===== src/rtl/fsm_stim_driver_pkg.sv =====
// Shared types and helpers for the fsm stimulus driver: run-state encoding and
// the half-period clamp used by each toggle channel.
package fsm_stim_driver_pkg;

  typedef enum logic [1:0] {
    ST_IDLE,
    ST_RUN,
    ST_DRAIN,
    ST_DONE
  } state_e;

  // A half-period of zero would never reload; treat it as one cycle.
  function automatic int unsigned clamp_half(input int unsigned h);
    return (h == 0) ? 1 : h;
  endfunction

endpackage


===== src/rtl/fsm_stim_driver_toggle_chan.sv =====
// One square-wave channel: latches its half-period on load, then toggles q
// every half cycles while enabled; q is forced low on load and when disabled.
module toggle_chan
  import fsm_stim_driver_pkg::*;
#(
  parameter int unsigned W = 8
) (
  input  logic         clk,
  input  logic         rst,
  input  logic         load,
  input  logic         en,
  input  logic [W-1:0] half,
  output logic         q
);

  logic [W-1:0] half_q;
  logic [W-1:0] cnt_q;
  logic         q_q;

  // cnt_q tracks k mod half so q_q equals (k / half) mod 2 at RUN cycle k.
  always_ff @(posedge clk) begin
    if (rst) begin
      half_q <= '0;
      cnt_q  <= '0;
      q_q    <= 1'b0;
    end else if (load) begin
      half_q <= W'(clamp_half(32'(half)));
      cnt_q  <= '0;
      q_q    <= 1'b0;
    end else if (!en) begin
      cnt_q  <= '0;
      q_q    <= 1'b0;
    end else if (cnt_q == half_q - W'(1)) begin
      cnt_q  <= '0;
      q_q    <= ~q_q;
    end else begin
      cnt_q  <= cnt_q + W'(1);
    end
  end

  assign q = q_q;

endmodule


===== src/rtl/fsm_stim_driver.sv =====
// Stimulus driver for the fsm block: drives in0/in1 square waves for a
// programmed number of cycles, then counts rising edges on the returned out.
module fsm_stim_driver
  import fsm_stim_driver_pkg::*;
#(
  parameter int unsigned CNT_W     = 8,
  parameter int unsigned LEN_W     = 16,
  parameter int unsigned EDGE_W    = 16,
  parameter int unsigned DRAIN_CYC = 4
) (
  input  logic              clk,
  input  logic              rst,
  input  logic              start,
  input  logic              abort,
  input  logic [CNT_W-1:0]  half0,
  input  logic [CNT_W-1:0]  half1,
  input  logic [LEN_W-1:0]  len,
  output logic              in0,
  output logic              in1,
  input  logic              out,
  output logic              busy,
  output logic              done,
  output logic [EDGE_W-1:0] edges
);

  localparam int unsigned DRN_W = (DRAIN_CYC > 0) ? $clog2(DRAIN_CYC + 1) : 1;

  state_e            state_q;
  logic [LEN_W-1:0]  rem_q;
  logic [DRN_W-1:0]  drn_q;
  logic              out_q;
  logic              busy_q;
  logic              done_q;
  logic [EDGE_W-1:0] edges_q;

  logic              load_c;
  logic              last_run_c;
  logic              chan_en_c;
  logic              rise_c;

  assign load_c     = (state_q == ST_IDLE) && start && !abort;
  assign last_run_c = (rem_q == LEN_W'(1));
  // Channels advance only while the next cycle is still a RUN cycle.
  assign chan_en_c  = (state_q == ST_RUN) && !abort && !last_run_c;
  assign rise_c     = ((state_q == ST_RUN) || (state_q == ST_DRAIN)) && out && !out_q;

  toggle_chan #(.W(CNT_W)) u_chan0 (
    .clk  (clk),
    .rst  (rst),
    .load (load_c),
    .en   (chan_en_c),
    .half (half0),
    .q    (in0)
  );

  toggle_chan #(.W(CNT_W)) u_chan1 (
    .clk  (clk),
    .rst  (rst),
    .load (load_c),
    .en   (chan_en_c),
    .half (half1),
    .q    (in1)
  );

  always_ff @(posedge clk) begin
    if (rst) begin
      state_q <= ST_IDLE;
      rem_q   <= '0;
      drn_q   <= '0;
      out_q   <= 1'b0;
      busy_q  <= 1'b0;
      done_q  <= 1'b0;
      edges_q <= '0;
    end else begin
      out_q  <= out;
      done_q <= 1'b0;
      if (rise_c && (edges_q != '1)) begin
        edges_q <= edges_q + EDGE_W'(1);
      end
      unique case (state_q)
        ST_IDLE: begin
          if (load_c) begin
            edges_q <= '0;
            rem_q   <= len;
            if (len != '0) begin
              state_q <= ST_RUN;
              busy_q  <= 1'b1;
            end else if (DRAIN_CYC != 0) begin
              state_q <= ST_DRAIN;
              drn_q   <= DRN_W'(DRAIN_CYC);
              busy_q  <= 1'b1;
            end else begin
              state_q <= ST_DONE;
              done_q  <= 1'b1;
            end
          end
        end
        ST_RUN: begin
          if (abort) begin
            state_q <= ST_IDLE;
            busy_q  <= 1'b0;
          end else if (last_run_c) begin
            if (DRAIN_CYC != 0) begin
              state_q <= ST_DRAIN;
              drn_q   <= DRN_W'(DRAIN_CYC);
            end else begin
              state_q <= ST_DONE;
              busy_q  <= 1'b0;
              done_q  <= 1'b1;
            end
          end else begin
            rem_q <= rem_q - LEN_W'(1);
          end
        end
        ST_DRAIN: begin
          if (abort) begin
            state_q <= ST_IDLE;
            busy_q  <= 1'b0;
          end else if (drn_q == DRN_W'(1)) begin
            state_q <= ST_DONE;
            busy_q  <= 1'b0;
            done_q  <= 1'b1;
          end else begin
            drn_q <= drn_q - DRN_W'(1);
          end
        end
        ST_DONE: state_q <= ST_IDLE;
        default: state_q <= ST_IDLE;
      endcase
    end
  end

  assign busy  = busy_q;
  assign done  = done_q;
  assign edges = edges_q;

endmodule


===== config.mk =====
export PLATFORM = asap7
export DESIGN_NAME = fsm_stim_driver
export DESIGN_NICKNAME = d
export VERILOG_FILES = /design/src/rtl/fsm_stim_driver_pkg.sv /design/src/rtl/fsm_stim_driver_toggle_chan.sv /design/src/rtl/fsm_stim_driver.sv
export SDC_FILE = /design/constraint.sdc
export NUM_CORES = 1
export LEC_CHECK = 0
export BUFFER_PORTS_ARGS = -buffer_cell BUFx2_ASAP7_75t_R
export CAP_MARGIN = 0
export CORE_MARGIN = 3
export CORE_UTILIZATION = 63
export CORNER = BC
export CTS_CLUSTER_DIAMETER = 10
export DETAILED_ROUTE_END_ITERATION = 8
export PLACE_DENSITY_LB_ADDON = 0.2
export SETUP_SLACK_MARGIN = 20.0
export SLEW_MARGIN = 20
export SYNTH_ARGS = -nofsm -noshare
export SYNTH_HDL_FRONTEND = slang
export SYNTH_HIERARCHICAL = 1
export SYNTH_MINIMUM_KEEP_SIZE = 0
export SYNTH_SLANG_ARGS = --single-unit

===== constraint.sdc =====
# times in ps, capacitances in fF
create_clock -name clk -period 475 [get_ports clk]
set_clock_uncertainty 5 [all_clocks]
set_input_delay 95 -clock clk [delete_from_list [all_inputs] [get_ports clk]]
set_output_delay 95 -clock clk [all_outputs]
set_load 5 [all_outputs]

===== asap7_excerpts/config.mk =====
# Some lines of asap7/config.mk
# The design's config.mk overrides what is set with ?=.
export DONT_USE_CELLS          = *x1p*_ASAP7* *xp*_ASAP7*
export DONT_USE_CELLS          += SDF* ICG*
export PLACE_DENSITY ?= 0.60
export MIN_ROUTING_LAYER       ?= M2
export MIN_CLK_ROUTING_LAYER   ?= M4
export MAX_ROUTING_LAYER       ?= M7

===== asap7_excerpts/tech.lef =====
# Some lines of asap7/lef/asap7_tech_1x_201209.lef
LAYER M1
  TYPE ROUTING ;
  DIRECTION VERTICAL ;
  PITCH 0.036 ;
  WIDTH 0.018 ;
END M1
LAYER M2
  TYPE ROUTING ;
  DIRECTION HORIZONTAL ;
  WIDTH 0.018 ;
  PITCH 0.045 0.036 ;
END M2
LAYER M3
  TYPE ROUTING ;
  DIRECTION VERTICAL ;
  PITCH 0.036 ;
  WIDTH 0.018 ;
END M3
LAYER M4
  TYPE ROUTING ;
  DIRECTION HORIZONTAL ;
  PITCH 0.048 ;
  WIDTH 0.024 ;
END M4
LAYER M5
  TYPE ROUTING ;
  DIRECTION VERTICAL ;
  PITCH 0.048 ;
  WIDTH 0.024 ;
END M5
LAYER M6
  TYPE ROUTING ;
  DIRECTION HORIZONTAL ;
  PITCH 0.064 ;
  WIDTH 0.032 ;
END M6
LAYER M7
  TYPE ROUTING ;
  DIRECTION VERTICAL ;
  PITCH 0.064 ;
  WIDTH 0.032 ;
  TYPE ROUTING ;
  DIRECTION VERTICAL ;
END M7
# Some lines of asap7/lef/asap7sc7p5t_28_R_1x_220121a.lef
SITE asap7sc7p5t
  CLASS CORE ;
  SIZE 0.054 BY 0.270 ;
END asap7sc7p5t

===== asap7_excerpts/setRC.tcl =====
# Some lines of asap7/setRC.tcl
# kohm/um and fF/um, for estimates until the routed wires are extracted.
set_layer_rc -layer M2 -resistance 4.62311E-02 -capacitance 1.84542E-01
set_layer_rc -layer M3 -resistance 3.63251E-02 -capacitance 1.53955E-01
set_layer_rc -layer M4 -resistance 2.03083E-02 -capacitance 1.89434E-01
set_layer_rc -layer M5 -resistance 1.93005E-02 -capacitance 1.71593E-01
set_layer_rc -layer M6 -resistance 1.18619E-02 -capacitance 1.76146E-01
set_layer_rc -layer M7 -resistance 1.25311E-02 -capacitance 1.47030E-01
set_wire_rc -signal -resistance 3.23151E-02 -capacitance 1.73323E-01
set_wire_rc -clock -resistance 5.13971E-02 -capacitance 1.44549E-01

===== asap7_excerpts/cells.lib =====
/* An excerpt, not the whole library; the values are those that the flow read. Cells: for some kinds
   of gate, the type with the most instances after synthesis of the first run. Some cells of the
   worst setup path after layout of the first run are included. Some of that path's arcs have their
   delay table, with only the index points near the path's slews and loads. Where several tables fit
   an arc's edges, the slowest sets its delay; tables that set no delay on this path are left out.
   Further tables are examples, with their first few index points only. All files have the units and
   conditions of the first. Everything else is left out. */
/* asap7/lib/NLDM/asap7sc7p5t_AO_RVT_FF_nldm_211120.lib.gz */
library (asap7sc7p5t_AO_RVT_FF_nldm_211120) {
  delay_model : table_lookup;
  capacitive_load_unit (1,ff);
  leakage_power_unit : "1pW";
  time_unit : "1ps";
  voltage_unit : "1V";
  input_threshold_pct_fall : 50;
  input_threshold_pct_rise : 50;
  nom_temperature : 0;
  nom_voltage : 0.77;
  output_threshold_pct_fall : 50;
  output_threshold_pct_rise : 50;
  slew_lower_threshold_pct_fall : 10;
  slew_lower_threshold_pct_rise : 10;
  slew_upper_threshold_pct_fall : 90;
  slew_upper_threshold_pct_rise : 90;
  operating_conditions (PVT_0P77V_0C) {
    process : 1;
    temperature : 0;
    voltage : 0.77;
  }
  cell (AO21x1_ASAP7_75t_R) {
    area : 0.08748;
    leakage_power () {
      value : 82.0151;
    }
    pin (Y) {
      direction : output;
      function : "(A1 * A2) + (B)";
      max_capacitance : 46.08;
    }
    pin (A1) {
      direction : input;
      capacitance : 0.620008;
    }
    pin (A2) {
      direction : input;
      capacitance : 0.634173;
    }
    pin (B) {
      direction : input;
      capacitance : 0.634463;
    }
  }
}
/* asap7/lib/NLDM/asap7sc7p5t_INVBUF_RVT_FF_nldm_220122.lib.gz */
library (asap7sc7p5t_INVBUF_RVT_FF_nldm_211120) {
  lu_table_template (delay_template_7x7_x1) {
    variable_1 : input_net_transition;
    variable_2 : total_output_net_capacitance;
  }
  cell (INVx1_ASAP7_75t_R) {
    area : 0.04374;
    leakage_power () {
      value : 32.6162;
    }
    pin (Y) {
      direction : output;
      function : "!A";
      max_capacitance : 46.08;
      timing () {
        related_pin : "A";
        timing_sense : negative_unate;
        timing_type : combinational;
        cell_rise (delay_template_7x7_x1) {
          index_1 ("10, 20, 40");
          index_2 ("5.76, 11.52, 23.04");
          values ( \
            "20.1878, 35.2695, 65.3812", \
            "23.6779, 38.7117, 68.7532", \
            "30.6086, 45.8807, 76.0423" \
          );
        }
      }
    }
    pin (A) {
      direction : input;
      capacitance : 0.683716;
    }
  }
}
/* asap7/lib/NLDM/asap7sc7p5t_OA_RVT_FF_nldm_211120.lib.gz */
library (asap7sc7p5t_OA_RVT_FF_nldm_211120) {
  lu_table_template (delay_template_7x7_x1) {
    variable_1 : input_net_transition;
    variable_2 : total_output_net_capacitance;
  }
  cell (OA21x2_ASAP7_75t_R) {
    area : 0.10206;
    pin (Y) {
      direction : output;
      function : "(A1 * B) + (A2 * B)";
      max_capacitance : 92.16;
      timing () {
        related_pin : "B";
        timing_sense : positive_unate;
        timing_type : combinational;
        when : "(A1 * !A2)";
        cell_rise (delay_template_7x7_x1) {
          index_1 ("10, 20");
          index_2 ("5.76, 11.52");
          values ( \
            "24.067, 32.0298", \
            "25.8598, 33.8223" \
          );
        }
      }
    }
    pin (A1) {
      direction : input;
      capacitance : 0.618357;
    }
    pin (A2) {
      direction : input;
      capacitance : 0.64849;
    }
    pin (B) {
      direction : input;
      capacitance : 0.636321;
    }
  }
}
/* asap7/lib/NLDM/asap7sc7p5t_SIMPLE_RVT_FF_nldm_211120.lib.gz */
library (asap7sc7p5t_SIMPLE_RVT_FF_nldm_250407) {
  lu_table_template (delay_template_7x7) {
    variable_1 : input_net_transition;
    variable_2 : total_output_net_capacitance;
  }
  power_lut_template (power_template_7x7) {
    variable_1 : input_transition_time;
    variable_2 : total_output_net_capacitance;
  }
  cell (AND3x1_ASAP7_75t_R) {
    area : 0.08748;
    cell_leakage_power : 64.4823;
    leakage_power () {
      value : 64.4823;
    }
    pin (Y) {
      direction : output;
      function : "(A * B * C)";
      max_capacitance : 46.08;
      timing () {
        related_pin : "A";
        timing_sense : positive_unate;
        timing_type : combinational;
        cell_rise (delay_template_7x7) {
          index_1 ("40, 80, 160");
          index_2 ("1.44, 2.88");
          values ( \
            "25.891, 30.4629", \
            "30.7526, 35.2763", \
            "37.6854, 42.2992" \
          );
        }
      }
    }
    pin (A) {
      direction : input;
      capacitance : 0.653322;
    }
    pin (B) {
      direction : input;
      capacitance : 0.612447;
    }
    pin (C) {
      direction : input;
      capacitance : 0.645417;
    }
  }
  cell (NAND2x1_ASAP7_75t_R) {
    area : 0.08748;
    cell_leakage_power : 73.0228;
    leakage_power () {
      value : 73.0228;
    }
    pin (Y) {
      direction : output;
      function : "(!A) + (!B)";
      max_capacitance : 46.08;
      internal_power () {
        related_pin : "B";
        rise_power (power_template_7x7) {
          index_1 ("5, 10");
          index_2 ("0.72, 1.44, 2.88");
          values ( \
            "0.258992, 0.283162, 0.305277", \
            "0.236216, 0.257186, 0.281577" \
          );
        }
      }
    }
    pin (A) {
      direction : input;
      capacitance : 1.07898;
    }
    pin (B) {
      direction : input;
      capacitance : 1.08055;
    }
  }
  cell (OR3x1_ASAP7_75t_R) {
    area : 0.08748;
    pin (Y) {
      direction : output;
      function : "(A) + (B) + (C)";
      max_capacitance : 46.08;
      timing () {
        related_pin : "C";
        timing_sense : positive_unate;
        timing_type : combinational;
        cell_rise (delay_template_7x7) {
          index_1 ("20, 40");
          index_2 ("5.76, 11.52");
          values ( \
            "28.5118, 43.6501", \
            "31.6035, 46.7855" \
          );
        }
      }
    }
    pin (A) {
      direction : input;
      capacitance : 0.653695;
    }
    pin (B) {
      direction : input;
      capacitance : 0.613187;
    }
    pin (C) {
      direction : input;
      capacitance : 0.646268;
    }
  }
}
/* asap7/lib/NLDM/asap7sc7p5t_SEQ_RVT_FF_nldm_220123.lib */
library (asap7sc7p5t_SEQ_RVT_FF_nldm_220123) {
  lu_table_template (delay_template_7x7) {
    variable_1 : input_net_transition;
    variable_2 : total_output_net_capacitance;
  }
  power_lut_template (passive_power_template_7x1) {
    variable_1 : input_transition_time;
  }
  cell (DFFHQNx1_ASAP7_75t_R) {
    area : 0.2916;
    leakage_power () {
      value : 150.698;
    }
    pin (QN) {
      direction : output;
      function : "IQN";
      max_capacitance : 46.08;
      timing () {
        related_pin : "CLK";
        timing_sense : non_unate;
        timing_type : rising_edge;
        cell_fall (delay_template_7x7) {
          index_1 ("20, 40");
          index_2 ("5.76, 11.52, 23.04");
          values ( \
            "54.6668, 69.46, 96.7046", \
            "58.5865, 73.3693, 100.627" \
          );
        }
      }
    }
    pin (CLK) {
      direction : input;
      capacitance : 0.52201;
      internal_power () {
        when : "(!D * !QN)";
        fall_power (passive_power_template_7x1) {
          index_1 ("5, 10, 20");
          values ( \
            "0.729938, 0.724046, 0.718802" \
          );
        }
      }
    }
    pin (D) {
      direction : input;
      capacitance : 0.62135;
    }
    ff (IQN,IQNN) {
      clocked_on : "CLK";
      next_state : "!D";
    }
  }
}

=== After elaboration in Yosys (flattened, before gate mapping) ===
Cells that the tools add are included.

* Bitwise operators: 4
* Add/subtract/negate cells: 7
* Muxes and demuxes: 29
* Equality and inequality tests: 18
* Reduce and logical (&&, ||, !) cells: 25

{| class="wikitable"
|+ Operator list
! kind !! count
|-
| $mux 16 || 6
|-
| $pmux 16 s2 || 1
|-
| $mux 3 || 6
|-
| $add 16x1->16 const B || 1
|-
| $add 8x1->8 const B || 2
|-
| $eq 16x1->1 const B || 1
|-
| $eq 8x8->1 || 2
|-
| $logic_not 8->1 || 2
|-
| $mux 8 || 2
|-
| $ne 16x16->1 const B || 1
|-
| $ne 2x2->1 const B || 8
|-
| $reduce_bool 16->1 || 1
|-
| $sub 16x1->16 const B || 1
|-
| $sub 8x1->8 const B || 2
|-
| $mux 2 || 6
|-
| $pmux 3 s3 || 1
|-
| $pmux 2 s4 || 1
|-
| $reduce_and 4->1 || 2
|-
| $reduce_or 4->1 || 2
|-
| $logic_and 1x1->1 || 7
|-
| $reduce_and 7->1 || 1
|-
| $reduce_or 3->1 || 2
|-
| $mux 1 || 5
|-
| $eq 2x2->1 const B || 2
|-
| 13 further kinds || 18
|}

* Register bits: 74
* Output and inout bits: 20
* Bits of input ports: 37

=== Longest topological paths before layout ===
Gate-level depths: netlist of the first run.

* Depth after elaboration: 8
* Mapped depth: 8

=== Cells and area by module ===
Netlist of the first run, hierarchy kept.

{| class="wikitable"
|+ By module, submodules not included
! module !! times used !! cells an instance !! area each (µm²) !! sequential area each (µm²)
|-
| fsm_stim_driver || 1 || 278 || 33.738 || 11.664
|-
| toggle_chan at u_chan1 || 1 || 100 || 13.851 || 4.957
|-
| toggle_chan at u_chan0 || 1 || 98 || 13.501 || 4.957
|}

=== Worst setup path before layout of the first run ===
Ideal clock, no wire load.

* Path type: input port to flip-flop
* Start: input port abort
* End: register u_chan1.cnt_q[2]
* Buffers on the path: 1
* Arrival: 255.0 ps
* Library setup time: 15.2 ps
* Setup slack: 199.7 ps
* Stages: 7
* Cells stage by stage: BUFx2 OR3x1 INVx1 INVx1 AND3x1 OA21x2 AND3x2

* Elaborated cells on any way between the ends: 6
* Classes of those cells: bitwise (1); reduce/logical (5)

{| class="wikitable"
|+ RTL lines
! element !! line !! text
|-
| from (decl) || fsm_stim_driver.sv:14 || <nowiki>input logic abort,</nowiki>
|-
| $logic_not 1->1 || fsm_stim_driver.sv:41 || <nowiki>assign load_c = (state_q == ST_IDLE) && start && !abort;</nowiki>
|-
| $logic_and 1x1->1 || fsm_stim_driver.sv:41 ||
|-
| net load_c || fsm_stim_driver.sv:36 || <nowiki>logic load_c;</nowiki>
|-
| $reduce_or 4->1 (no line) || - ||
|-
| to (signal assigned) || fsm_stim_driver_toggle_chan.sv:37 || <nowiki>cnt_q <= cnt_q + W'(1);</nowiki>
|-
| to (decl) || fsm_stim_driver_toggle_chan.sv:17 || <nowiki>logic [W-1:0] cnt_q;</nowiki>
|}

The timed path passes the listed nets, and every way through them passes these cells.
A chain may end at the register's enable or synchronous reset.

=== Worst setup path in the final report of the first run ===
* Start: register state_q[1]
* End: register u_chan1.cnt_q[4]

* Elaborated cells on any way between the ends: 8
* Classes of those cells: eq/ne (1); bitwise (1); reduce/logical (6)

{| class="wikitable"
|+ RTL lines
! element !! line !! text
|-
| from (decl) || fsm_stim_driver.sv:28 || <nowiki>state_e state_q;</nowiki>
|-
| from (signal assigned) || fsm_stim_driver.sv:67 || <nowiki>state_q <= ST_IDLE;</nowiki>
|-
| from (signal assigned) || fsm_stim_driver.sv:86 || <nowiki>state_q <= ST_RUN;</nowiki>
|-
| from (signal assigned) || fsm_stim_driver.sv:89 || <nowiki>state_q <= ST_DRAIN;</nowiki>
|-
| $logic_not 2->1 || fsm_stim_driver.sv:41 ||
|-
| $logic_and 1x1->1 (2 in series) || fsm_stim_driver.sv:41 ||
|-
| net load_c || fsm_stim_driver.sv:36 ||
|-
| $reduce_or 4->1 (no line) || - ||
|}

The timed path passes the listed nets, and every way through them passes these cells.

=== Use of the excerpt's cells after synthesis of the first run ===
{| class="wikitable"
|+ Instances and area
! library cell !! count !! total area (µm²)
|-
| DFFHQNx1 || 74 || 21.578
|-
| INVx1 || 51 || 2.231
|-
| NAND2x1 || 47 || 4.112
|-
| AO21x1 || 35 || 3.062
|-
| AND3x1 || 23 || 2.012
|-
| OR3x1 || 23 || 2.012
|-
| OA21x2 || 9 || 0.919
|-
| types not in the excerpt (35) || 214 || 25.165
|-
| total || 476 || 61.090
|}

=== Slew, load and delay along the final worst setup path of the first run ===
Loads are pin plus wire capacitance. Wire resistance can move a delay away from a plain table lookup.

* Path type: flip-flop to flip-flop
* Clock arrival at the launching flip-flop: 47.4 ps

{| class="wikitable"
|+ Arc by arc
! library cell !! timing arc !! transitions !! wire delay to the input (ps) !! input slew (ps) !! output load (fF) !! cell delay (ps)
|-
| DFFHQNx1 || CLK->QN || rise->fall || 0.0 || 28.9 || 8.57 || 63.2
|-
| NAND2x1 || B->Y || fall->rise || 0.4 || 54.0 || 3.70 || 28.3
|-
| OR3x1 || C->Y || rise->rise || 0.4 || 35.7 || 6.25 || 31.7
|-
| INVx1 || A->Y || rise->fall || 0.9 || 41.2 || 2.95 || 19.0
|-
| INVx1 || A->Y || fall->rise || 0.2 || 24.1 || 14.10 || 45.7
|-
| AND3x1 || A->Y || rise->rise || 2.2 || 91.0 || 1.68 || 32.4
|-
| OA21x2 || B->Y || rise->rise || 0.2 || 16.0 || 7.70 || 27.1
|-
| AND3x2 || A->Y || rise->rise || 1.5 || 28.7 || 0.81 || 24.5
|}

* Arrival: 325.0 ps
* Data required time: 509.6 ps
* Setup slack: 184.6 ps

==> impl_results.rst, run 1 <==
.. list-table::
   :header-rows: 1

   * - Metric
     - Value
   * - Terminus of the critical flop-to-flop path
     - u_chan1/cnt_q[4]$_SDFF_PP0_
   * - Cts repair resizes
     - 0
   * - Tightest Hold Check Type
     - reg2reg
   * - Number of standard cells in the final layout excluding fillers
     - ~600
   * - Clock Latency Late Sink
     - between 40 and 50 ps
   * - Share of final-layout standard cells stronger than drive strength 1
     - 0.3383
   * - CTS clock-pin slew for the worst setup and hold paths
     - 29 ps
   * - Switching share of power
     - 0.2758
   * - Die height
     - around 16 microns
   * - Number of cell instances on the worst register-to-register path
     - 7
   * - Post-route clock period utilization
     - 0.6113
   * - Largest fanout on the critical path
     - 16
   * - Hold bufs inserted after CTS
     - 0
   * - Hold path endpoint
     - edges[11]$_SDFF_PP0_
   * - Via total after detailed routing
     - 4,320
   * - Ys flop type
     - DFFHQNx1_ASAP7_75t_R
   * - Result of the run
     - finished, final reports clean
   * - GR Overflow Total
     - 0
   * - Mean post-synth cell area
     - about 0.13 sq um
   * - Number of distinct library cells after synthesis
     - 42
   * - Share of Yosys cell area claimed by the top area cell type
     - 0.3532
   * - Most area-consuming cells after synthesis
     - DFFHQNx1_ASAP7_75t_R (35%), NAND2x1_ASAP7_75t_R (6.7%), AO21x1_ASAP7_75t_R (5.0%)
   * - Max Cap Violations
     - 0
   * - Standard-cell row count
     - 35
   * - Hold Violations, Final
     - 0
   * - Largest net degree at the start of global routing
     - 29
   * - Overall Global Routing Usage
     - 0.05544
   * - Root buffer selected by CTS
     - BUFx2_ASAP7_75t_R
   * - RSZ-0062 raised after global routing
     - false
   * - Number of H-tree levels
     - 3
   * - Ant diodes
     - 0
   * - Ratio of routed vias to standard cells
     - 7.176
   * - Total die area
     - 251.1 sq um
   * - Fill count
     - approximately 500
   * - Proportion of power drawn by combinational gates
     - 0.197
   * - Power share of the sequential group
     - 0.451
   * - Cts bufs inserted
     - 9
   * - Longest Clk Path Bufs
     - 2
   * - Most common cell after layout, fill and taps aside
     - DFFHQNx1_ASAP7_75t_R
   * - Crit path required time
     - ~510 ps
   * - Placement-stage worst setup slack
     - approximately 160 ps
   * - Synth-to-Final Area Change
     - 11.65%
   * - Kind of end point of the critical path
     - flip-flop
   * - Placeable Area
     - around 90 sq um
   * - Power share of the clock group
     - 0.352
   * - Fin Setup TNS
     - 0 ps
   * - Total Nets Final
     - 564
   * - Detail Route Antenna Nets
     - 0
   * - Worst path arrival time
     - ~330 ps
   * - TritonCTS clock tree
     - done
   * - Top Ports
     - between 50 and 60
   * - Proportion of synthesized flip-flops having asynchronous set or reset
     - 0
   * - Maximum operating frequency
     - roughly 3.4 GHz
   * - Synthesis-stage register bit count
     - 74
   * - Total length of routed wires
     - approximately 1200 microns
   * - Mapped cell area
     - about 60 sq um
   * - Hold path start
     - edges[11]$_SDFF_PP0_
   * - Combined flip-flop and latch cell area
     - 21.58 sq um
   * - Slew at the pin with the worst max-slew slack
     - 149.7 ps
   * - First-pass GRT wire length
     - about 1900 microns
   * - Multi-input gate area in the final layout
     - between 30 and 40 sq um
   * - Buffers on Ports
     - between 50 and 60
   * - Cell-internal power
     - approximately 420 uW
   * - Flop-to-flop setup slack
     - about 180 ps
   * - WHS Path Cells
     - 1
   * - DRC errors left
     - 0
   * - Sinks on Clock Net
     - 74
   * - Minimum clock period
     - about 290 ps
   * - Width of the chip
     - between 15 and 20 microns
   * - Crit. Startpoint
     - state_q[1]$_SDFFE_PP0P_
   * - Max Slew Vio Count
     - 0
   * - Syn nets
     - between 500 and 600
   * - Leakage Power
     - about 0.043 uW
   * - Peak VDD IR
     - roughly 3100 uV
   * - Worst relative slew slack
     - 0.5323
   * - Critical path startpoint category
     - flip-flop
   * - Post-DP HPWL
     - 912.1 microns
   * - Violation count after the first detailed-routing iteration
     - just over 90
   * - Setup ws final
     - roughly 180 ps
   * - Setup Buffers After CTS
     - 0
   * - Synthesis Warnings
     - 34
   * - Number of global-route vias before repair
     - approximately 4,000
   * - Worst setup path class
     - reg2reg
   * - Hold_ws
     - ~37 ps
   * - Leading area contributor after synthesis
     - DFFHQNx1_ASAP7_75t_R
   * - Initial core utilization
     - 0.6614
   * - Number of cells produced by synthesis
     - approximately 480
   * - Switching power
     - roughly 160 uW
   * - Final setup vio count
     - 0
   * - Final weighted congestion in routability-driven placement
     - roughly 0.52
   * - R2R Path Start
     - state_q[1]$_SDFFE_PP0P_
   * - Routed length per placed instance
     - 1.925 microns
   * - Total power
     - around 580 uW
   * - Dpl cells
     - 586
   * - Part of the Yosys area used for sequential elements
     - 0.3532
   * - Highest-count cells in the layout ignoring fill and taps
     - DFFHQNx1_ASAP7_75t_R (74), BUFx2_ASAP7_75t_R (65), INVx1_ASAP7_75t_R (51)
   * - PD cells
     - between 8000 and 9000 nW/um^2
   * - Number of optimization iterations in the first detailed-route pass
     - 3
-- registers in the layout, indices dropped and copies added (netlist names) --
register	count
out_q	1
u_chan1/q	1
done	1
u_chan0/cnt_q	8
drn_q	3
busy	1
rem_q	16
edges	16
state_q	2
u_chan0/half_q	8
u_chan1/cnt_q	8
u_chan1/half_q	8
u_chan0/q	1
-- power by group through the flow --
stage	Clock [uW]	Sequential, uW	Combinational [uW]
final	204	262	114
after detailed placement	0	271	114
after floorplan	0	268	101
after global placement	0	270	112
after global routing	211	262	119
after CTS	205	261	114
-- metal layers --
metal / track usage / routed length, microns
M3: 0.1090 / 555
M6: 0 / 0
M2: 0.1134 / 419
M4: 0.03281 / 142
M7: 0 / 0
M5: 0.01474 / 43
-- synthesized netlist by cell type, types with 8 or more instances --
master / number
DFFHQNx1_ASAP7_75t_R: 74
INVx1_ASAP7_75t_R: 51
NAND2x1_ASAP7_75t_R: 47
AO21x1_ASAP7_75t_R: 35
AND3x1_ASAP7_75t_R: 23
OR3x1_ASAP7_75t_R: 23
OA211x2_ASAP7_75t_R: 21
AND2x2_ASAP7_75t_R: 19
NOR2x1_ASAP7_75t_R: 15
OAI21x1_ASAP7_75t_R: 15
BUFx2_ASAP7_75t_R: 14
OR4x1_ASAP7_75t_R: 13
AND4x1_ASAP7_75t_R: 11
XNOR2x2_ASAP7_75t_R: 11
XOR2x2_ASAP7_75t_R: 11
AND3x2_ASAP7_75t_R: 10
AOI21x1_ASAP7_75t_R: 10
AO32x1_ASAP7_75t_R: 9
OA21x2_ASAP7_75t_R: 9
OR2x2_ASAP7_75t_R: 8
-- worst max-delay path, stage by stage, from the launching register on --
cell and delay [ps]:
DFFHQNx1_ASAP7_75t_R 63, NAND2x1_ASAP7_75t_R 28, OR3x1_ASAP7_75t_R 32, INVx1_ASAP7_75t_R 19, INVx1_ASAP7_75t_R 46, AND3x1_ASAP7_75t_R 32, OA21x2_ASAP7_75t_R 27, AND3x2_ASAP7_75t_R 25
-- stage by stage --
step	instance area, sq um	utilization
6_report	68.21	0.7384
4_1_cts	68.21	0.7384
2_1_floorplan	61.09	-
3_3_place_gp	65.96	0.7141
3_5_place_dp	65.96	0.7141
5_1_grt	68.21	0.7384
-- layout make-up --
cell class	count	share of cell area
sequential	74	0.3164
clock inverter	3	0.003634
timing repair buffer	56	0.05985
tap	70	0.02993
inverter	52	0.03356
multi-input combinational	334	0.5274
clock buffer	13	0.02929
-- worst max-delay path by stage --
stage | endpoint | slack (ps)
5_1_grt | u_chan1/cnt_q[4]$_SDFF_PP0_ | 174
3_3_place_gp | u_chan1/cnt_q[2]$_SDFF_PP0_ | 164
4_1_cts | u_chan1/cnt_q[4]$_SDFF_PP0_ | 187
2_1_floorplan | u_chan1/cnt_q[2]$_SDFF_PP0_ | 200
6_report | u_chan1/cnt_q[4]$_SDFF_PP0_ | 185
3_5_place_dp | u_chan1/cnt_q[3]$_SDFF_PP0_ | 159
-- cell families after synthesis --
kind of cell / count (synthesis) / share of synthesized area
AO/OA/AOI/OAI: 113 / 0.2072
XOR/XNOR: 25 / 0.06635
buffers and inverters: 68 / 0.05800
flip-flops: 74 / 0.3532
AND/OR/NAND/NOR: 196 / 0.3153
(Power assumes the default switching activity.)
==> run 2: changes to the inputs <==
CORE_UTILIZATION = 53   (was 63)
clock period = 245 ps   (was 475 ps; I/O delays follow)
==> run 2 against run 1 <==
  * Cell count is 5.5% higher
  * Sequential cell count stayed put
  * Utilization is 9.0 points lower
  * Sequential share of layout area is 1.3 points lower
  * Non-clock buffer count is 26 higher
  * First-iteration DRC count is 6.5% lower
  * Largest power group unchanged
==> impl_results.rst, run 2 (synthesis results as in run 1) <==
.. list-table::
   :header-rows: 1

   * - Metric
     - Value
   * - Maximum operating frequency
     - 4.488 GHz
   * - Proportion of power drawn by combinational gates
     - 0.206
   * - Synth-to-Final Area Change
     - 16.44%
   * - Largest net degree at the start of global routing
     - 22
   * - TritonCTS clock tree
     - done
   * - Slew at the pin with the worst max-slew slack
     - approximately 69 ps
   * - Placement-stage worst setup slack
     - roughly 16 ps
   * - Ratio of routed vias to standard cells
     - 7.054
   * - Dpl cells
     - ~620
   * - Total length of routed wires
     - 1211 microns
   * - DRC errors left
     - 0
   * - Number of H-tree levels
     - 3
   * - Max Cap Violations
     - 0
   * - Cell-internal power
     - ~870 uW
   * - Cts bufs inserted
     - 9
   * - Ant diodes
     - 0
   * - Top Ports
     - 57
   * - Final setup vio count
     - 0
   * - Fill count
     - approximately 590
   * - Worst-path cell with the longest stage delay
     - DFFHQNx2_ASAP7_75t_R
   * - Result of the run
     - finished, final reports clean
   * - Kind of end point of the critical path
     - flip-flop
   * - Crit. Startpoint
     - state_q[0]$_SDFFE_PP0P_
   * - Worst path arrival time
     - about 260 ps
   * - Switching share of power
     - 0.2670
   * - Highest-count cells in the layout ignoring fill and taps
     - DFFHQNx1_ASAP7_75t_R (72), BUFx2_ASAP7_75t_R (57), INVx1_ASAP7_75t_R (49)
   * - Switching power
     - ~320 uW
   * - Hold Violations, Final
     - 0
   * - Total power
     - approximately 1200 uW
   * - Worst relative slew slack
     - 0.7839
   * - CTS clock-pin slew for the worst setup and hold paths
     - around 19 ps
   * - Via total after detailed routing
     - approximately 4,500
   * - Routed length per placed instance
     - around 1.9 microns
   * - Multi-input gate area in the final layout
     - roughly 36 sq um
   * - Number of logic stages on the critical path including buffering
     - 7
   * - GR Overflow Total
     - 0
   * - First-pass GRT wire length
     - about 1900 microns
   * - Root buffer selected by CTS
     - BUFx4_ASAP7_75t_R
   * - PD cells
     - roughly 17,000 nW/um^2
   * - Crit path max-delay family
     - simple AND/OR/NAND/NOR gates
   * - Post-DP HPWL
     - 955.9 microns
   * - Share of final-layout standard cells stronger than drive strength 1
     - 0.3792
   * - Setup ws final
     - 22.16 ps
   * - Crit path required time
     - 280 ps
   * - R2R Path Start
     - state_q[0]$_SDFFE_PP0P_
   * - Number of global-route vias before repair
     - ~4,200
   * - Number of optimization iterations in the first detailed-route pass
     - 4
   * - Power share of the clock group
     - 0.371
   * - Buffers on Ports
     - 56
   * - Violation count after the first detailed-routing iteration
     - 86
   * - Delay of the slowest cell on the worst path
     - around 56 ps
   * - Width of the chip
     - 16.74 microns
   * - Fin Setup TNS
     - 0 ps
   * - Most common cell after layout, fill and taps aside
     - DFFHQNx1_ASAP7_75t_R
   * - Die height
     - 16.74 microns
   * - Clock Latency Late Sink
     - approximately 47 ps
   * - Total die area
     - 280.1 sq um
   * - Hold path endpoint
     - u_chan1/half_q[0]$_SDFFE_PP0P_
   * - Minimum clock period
     - 222.8 ps
   * - Overall Global Routing Usage
     - 0.05083
   * - Number of cell instances on the worst register-to-register path
     - 7
   * - Longest Clk Path Bufs
     - 2
   * - Leakage Power
     - 0.04627 uW
   * - Sinks on Clock Net
     - between 70 and 80
   * - Largest fanout on the critical path
     - 8
   * - Final core utilization
     - 0.6485
   * - Total Nets Final
     - 591
   * - Hold path start
     - rst
   * - Flop-to-flop setup slack
     - between 20 and 25 ps
   * - Terminus of the critical flop-to-flop path
     - edges[4]$_SDFF_PP0_
   * - Standard-cell row count
     - 38
   * - Post-route clock period utilization
     - 0.9095
   * - Peak VDD IR
     - between 6000 and 7000 uV
   * - Initial core utilization
     - 0.5569
   * - Detail Route Antenna Nets
     - 0
   * - RSZ-0062 raised after global routing
     - true
   * - Combined flip-flop and latch cell area
     - approximately 22 sq um
   * - Critical path startpoint category
     - flip-flop
   * - Number of standard cells in the final layout excluding fillers
     - 635
   * - WHS Path Cells
     - 2
   * - Crit path cell chain
     - BUFx3, XOR2x2, NAND3x1, AO21x1, OR5x1, NAND2x1, OA211x2
   * - Placeable Area
     - 109.7 sq um
   * - Worst setup path class
     - reg2reg
   * - Final weighted congestion in routability-driven placement
     - around 0.54
   * - Critical path buffers and inverters
     - 1
   * - Tightest Hold Check Type
     - in2reg
   * - Power share of the sequential group
     - 0.423
   * - Max Slew Vio Count
     - 0
## run 2: what timing repair did
item / CTS / global route
hold buffers: 0 / 0
gates cloned: 0 / 1
pin swaps: 1 / 1
setup buffers: 0 / 2
gates resized for setup: 0 / 3
hold endpoints to repair: 0 / 0
endpoints found under the setup margin: 2 / 13
## run 2: power groups by stage
stage	registers (uW)	logic (uW)	clock network (uW)
2_1_floorplan	519	197	0
3_3_place_gp	519	238	0
3_5_place_dp	519	240	0
4_1_cts	502	241	442
5_1_grt	503	254	458
6_report	502	244	440
## run 2: per-layer routing
layer,GRT usage,vias up,routed length (microns)
M7,0,-,0
M3,0.09549,214,561
M1,-,1830,-
M4,0.02345,43,134
M6,0,0,0
M5,0.02003,2,57
M2,0.1098,2390,457
## run 2: final cells by class
type	instances	share of cell area
Clock inverter	2	0.003074
Sequential cell	74	0.3038
Timing Repair Buffer	82	0.08936
Multi-Input combinational cell	335	0.5073
Tap cell	76	0.03115
Inverter	52	0.03259
Clock buffer	14	0.03279
## run 2: worst max path at each step
stage	slack, ps	endpoint
final	22	edges[4]$_SDFF_PP0_
after global routing	17	edges[4]$_SDFF_PP0_
after CTS	18	rem_q[2]$_SDFFE_PP0P_
after detailed placement	16	u_chan1/cnt_q[4]$_SDFF_PP0_
after global placement	18	u_chan1/cnt_q[6]$_SDFF_PP0_
after floorplan	22	u_chan1/cnt_q[2]$_SDFF_PP0_
## run 2: per-stage QoR
| stage | hold slack, ps | area [sq um] |
|---|---|---|
| global placement | 34.32 | 68.28 |
| detailed placement | 34.38 | 68.28 |
| CTS | 7.340 | 70.83 |
| finish | 8.406 | 71.14 |
| floorplan | 32.54 | 61.13 |
| global route | 6.579 | 71.14 |
==> run 3: changes to the inputs <==
CORE_UTILIZATION = 54   (was 53)
CTS_BUF_LIST = BUFx4_ASAP7_75t_R BUFx8_ASAP7_75t_R   (was unset)
==> run 3 against run 2 <==
  * Critical path depth stayed put
  * Register-to-register slack improved by 7 ps
  * Hold slack better by 0.082 ps
  * Critical path type unchanged
  * Critical endpoint is now u_chan1/cnt_q[5]$_SDFF_PP0_
  * Design area down 1.1%
  * First-iteration DRC count grew 21%
==> impl_results.rst, run 3 (synthesis results as in run 1) <==
.. list-table::
   :header-rows: 1

   * - Metric
     - Value
   * - Multi-input gate area in the final layout
     - approximately 36 sq um
   * - Most common cell after layout, fill and taps aside
     - DFFHQNx1_ASAP7_75t_R
   * - Kind of end point of the critical path
     - flip-flop
   * - Delay of the slowest cell on the worst path
     - roughly 46 ps
   * - Tightest Hold Check Type
     - in2reg
   * - Ant diodes
     - 0
   * - Largest net degree at the start of global routing
     - 18
   * - GR Overflow Total
     - 0
   * - DRC errors left
     - 0
   * - Largest fanout on the critical path
     - 8
   * - Minimum clock period
     - approximately 220 ps
   * - Leakage Power
     - 0.04543 uW
   * - Number of optimization iterations in the first detailed-route pass
     - 4
   * - Number of H-tree levels
     - 3
   * - Crit path max-delay family
     - simple AND/OR/NAND/NOR gates
   * - M2 layer wirelength in the final routing
     - approximately 460 microns
   * - Result of the run
     - finished, final reports clean
   * - Crit path required time
     - approximately 280 ps
   * - TritonCTS clock tree
     - done
   * - Ratio of routed vias to standard cells
     - roughly 7.0
   * - Sinks on Clock Net
     - 74
   * - Max Cap Violations
     - 0
   * - Hold Violations, Final
     - 0
   * - Final weighted congestion in routability-driven placement
     - about 0.55
   * - RSZ-0062 raised after global routing
     - false
   * - Routed wl M4
     - roughly 140 microns
   * - Dpl cells
     - 614
   * - Final setup vio count
     - 0
   * - Total power
     - 1047 uW
   * - Number of standard cells in the final layout excluding fillers
     - between 600 and 700
   * - Critical path buffers and inverters
     - 1
   * - Root buffer selected by CTS
     - BUFx4_ASAP7_75t_R
   * - Total length of routed wires
     - between 1000 and 1500 microns
   * - Post-DP HPWL
     - about 970 microns
   * - Total M3 wirelength after detailed routing
     - 576 microns
   * - Slew at the pin with the worst max-slew slack
     - ~54 ps
   * - First-pass GRT wire length
     - just under 2000 microns
   * - Peak VDD IR
     - about 6700 uV
   * - Fill count
     - 563
   * - Worst path arrival time
     - 250 ps
   * - Die height
     - 16.64 microns
   * - Max Slew Vio Count
     - 0
   * - Combined flip-flop and latch cell area
     - roughly 22 sq um
   * - Critical path startpoint category
     - flip-flop
   * - Longest Clk Path Bufs
     - 2
   * - Share of final-layout standard cells stronger than drive strength 1
     - 0.3821
   * - Total die area
     - between 200 and 300 sq um
   * - PD cells
     - 14,880 nW/um^2
   * - Routed length per placed instance
     - ~1.9 microns
   * - Highest routed layer
     - M5
   * - Number of global-route vias before repair
     - approximately 4,200
   * - Buffers on Ports
     - between 50 and 60
   * - Clock Latency Late Sink
     - 47 ps
   * - Synth-to-Final Area Change
     - 15.13%
   * - Highest-count cells in the layout ignoring fill and taps
     - DFFHQNx1_ASAP7_75t_R (72), BUFx2_ASAP7_75t_R (56), INVx1_ASAP7_75t_R (49)
   * - Worst-path cell with the longest stage delay
     - DFFHQNx1_ASAP7_75t_R
   * - Placement-stage worst setup slack
     - between 15 and 20 ps
   * - Standard-cell row count
     - 38
   * - Initial core utilization
     - 0.5626
   * - Fin Setup TNS
     - 0 ps
   * - Crit path cell chain
     - AND4x1, AND2x2, AO21x2, INVx1, AND3x1, OA21x2, AND3x2
   * - Post-route cell area
     - about 70 sq um
   * - Placeable Area
     - around 110 sq um
   * - Post-route clock period utilization
     - 0.8798
   * - Area after detailed placement
     - 68.16 sq um
   * - Overall Global Routing Usage
     - 0.05252
   * - Width of the chip
     - around 17 microns
   * - CTS clock-pin slew for the worst setup and hold paths
     - 18 ps
   * - Total Nets Final
     - just under 600
   * - Worst setup path class
     - reg2reg
   * - Via total after detailed routing
     - 4,437
   * - Cts bufs inserted
     - 9
   * - Maximum operating frequency
     - 4.639 GHz
   * - Setup ws final
     - 29.44 ps
   * - Top Ports
     - 57
   * - Violation count after the first detailed-routing iteration
     - approximately 100
   * - Detail Route Antenna Nets
     - 0
   * - Worst relative slew slack
     - 0.8319
[run 3: worst paths after layout]
kind	slack [ps]	from	cells after the start	end
hold / removal	8	rst	2	u_chan1/half_q[0]$_SDFFE_PP0P_
hold reg to reg	35	edges[11]$_SDFF_PP0_	1	edges[11]$_SDFF_PP0_
setup reg to reg	29	rem_q[6]$_SDFFE_PP0P_	7	u_chan1/cnt_q[5]$_SDFF_PP0_
setup / recovery	29	rem_q[6]$_SDFFE_PP0P_	7	u_chan1/cnt_q[5]$_SDFF_PP0_
[run 3: metal layers]
metal / up-vias / GRT usage
M5: 0 / 0.01651
M2: 2380 / 0.1066
M3: 191 / 0.1014
M6: 0 / 0
M7: - / 0
M4: 33 / 0.03184
M1: 1833 / -
[run 3: final cells by class]
class                      instances  area share
timing repair buffer              84     0.09370
multi-input combinational        334      0.5118
tap                               76     0.03151
clock inverter                     5    0.004768
inverter                          52     0.03296
clock buffer                      11     0.01803
sequential                        74      0.3072
[run 3: per-stage QoR]
step	util	hold WS, ps
final	0.6477	8.488
after floorplan	-	32.54
after detailed placement	0.6277	35.11
after CTS	0.6425	7.396
after global routing	0.6477	6.342
after global placement	0.6277	33.83
[run 3: timing repair]
| action | CTS | global route |
|---|---|---|
| setup buffers | 0 | 6 |
| hold buffers | 0 | 0 |
| endpoints found under the setup margin | 0 | 11 |
| resized for setup | 0 | 3 |
[run 3: where the power goes]
part           leakage, uW  internal [uW]  switching (uW)
combinational       0.0320            128             117
sequential          0.0122            481            22.8
clock              0.00120            133             164
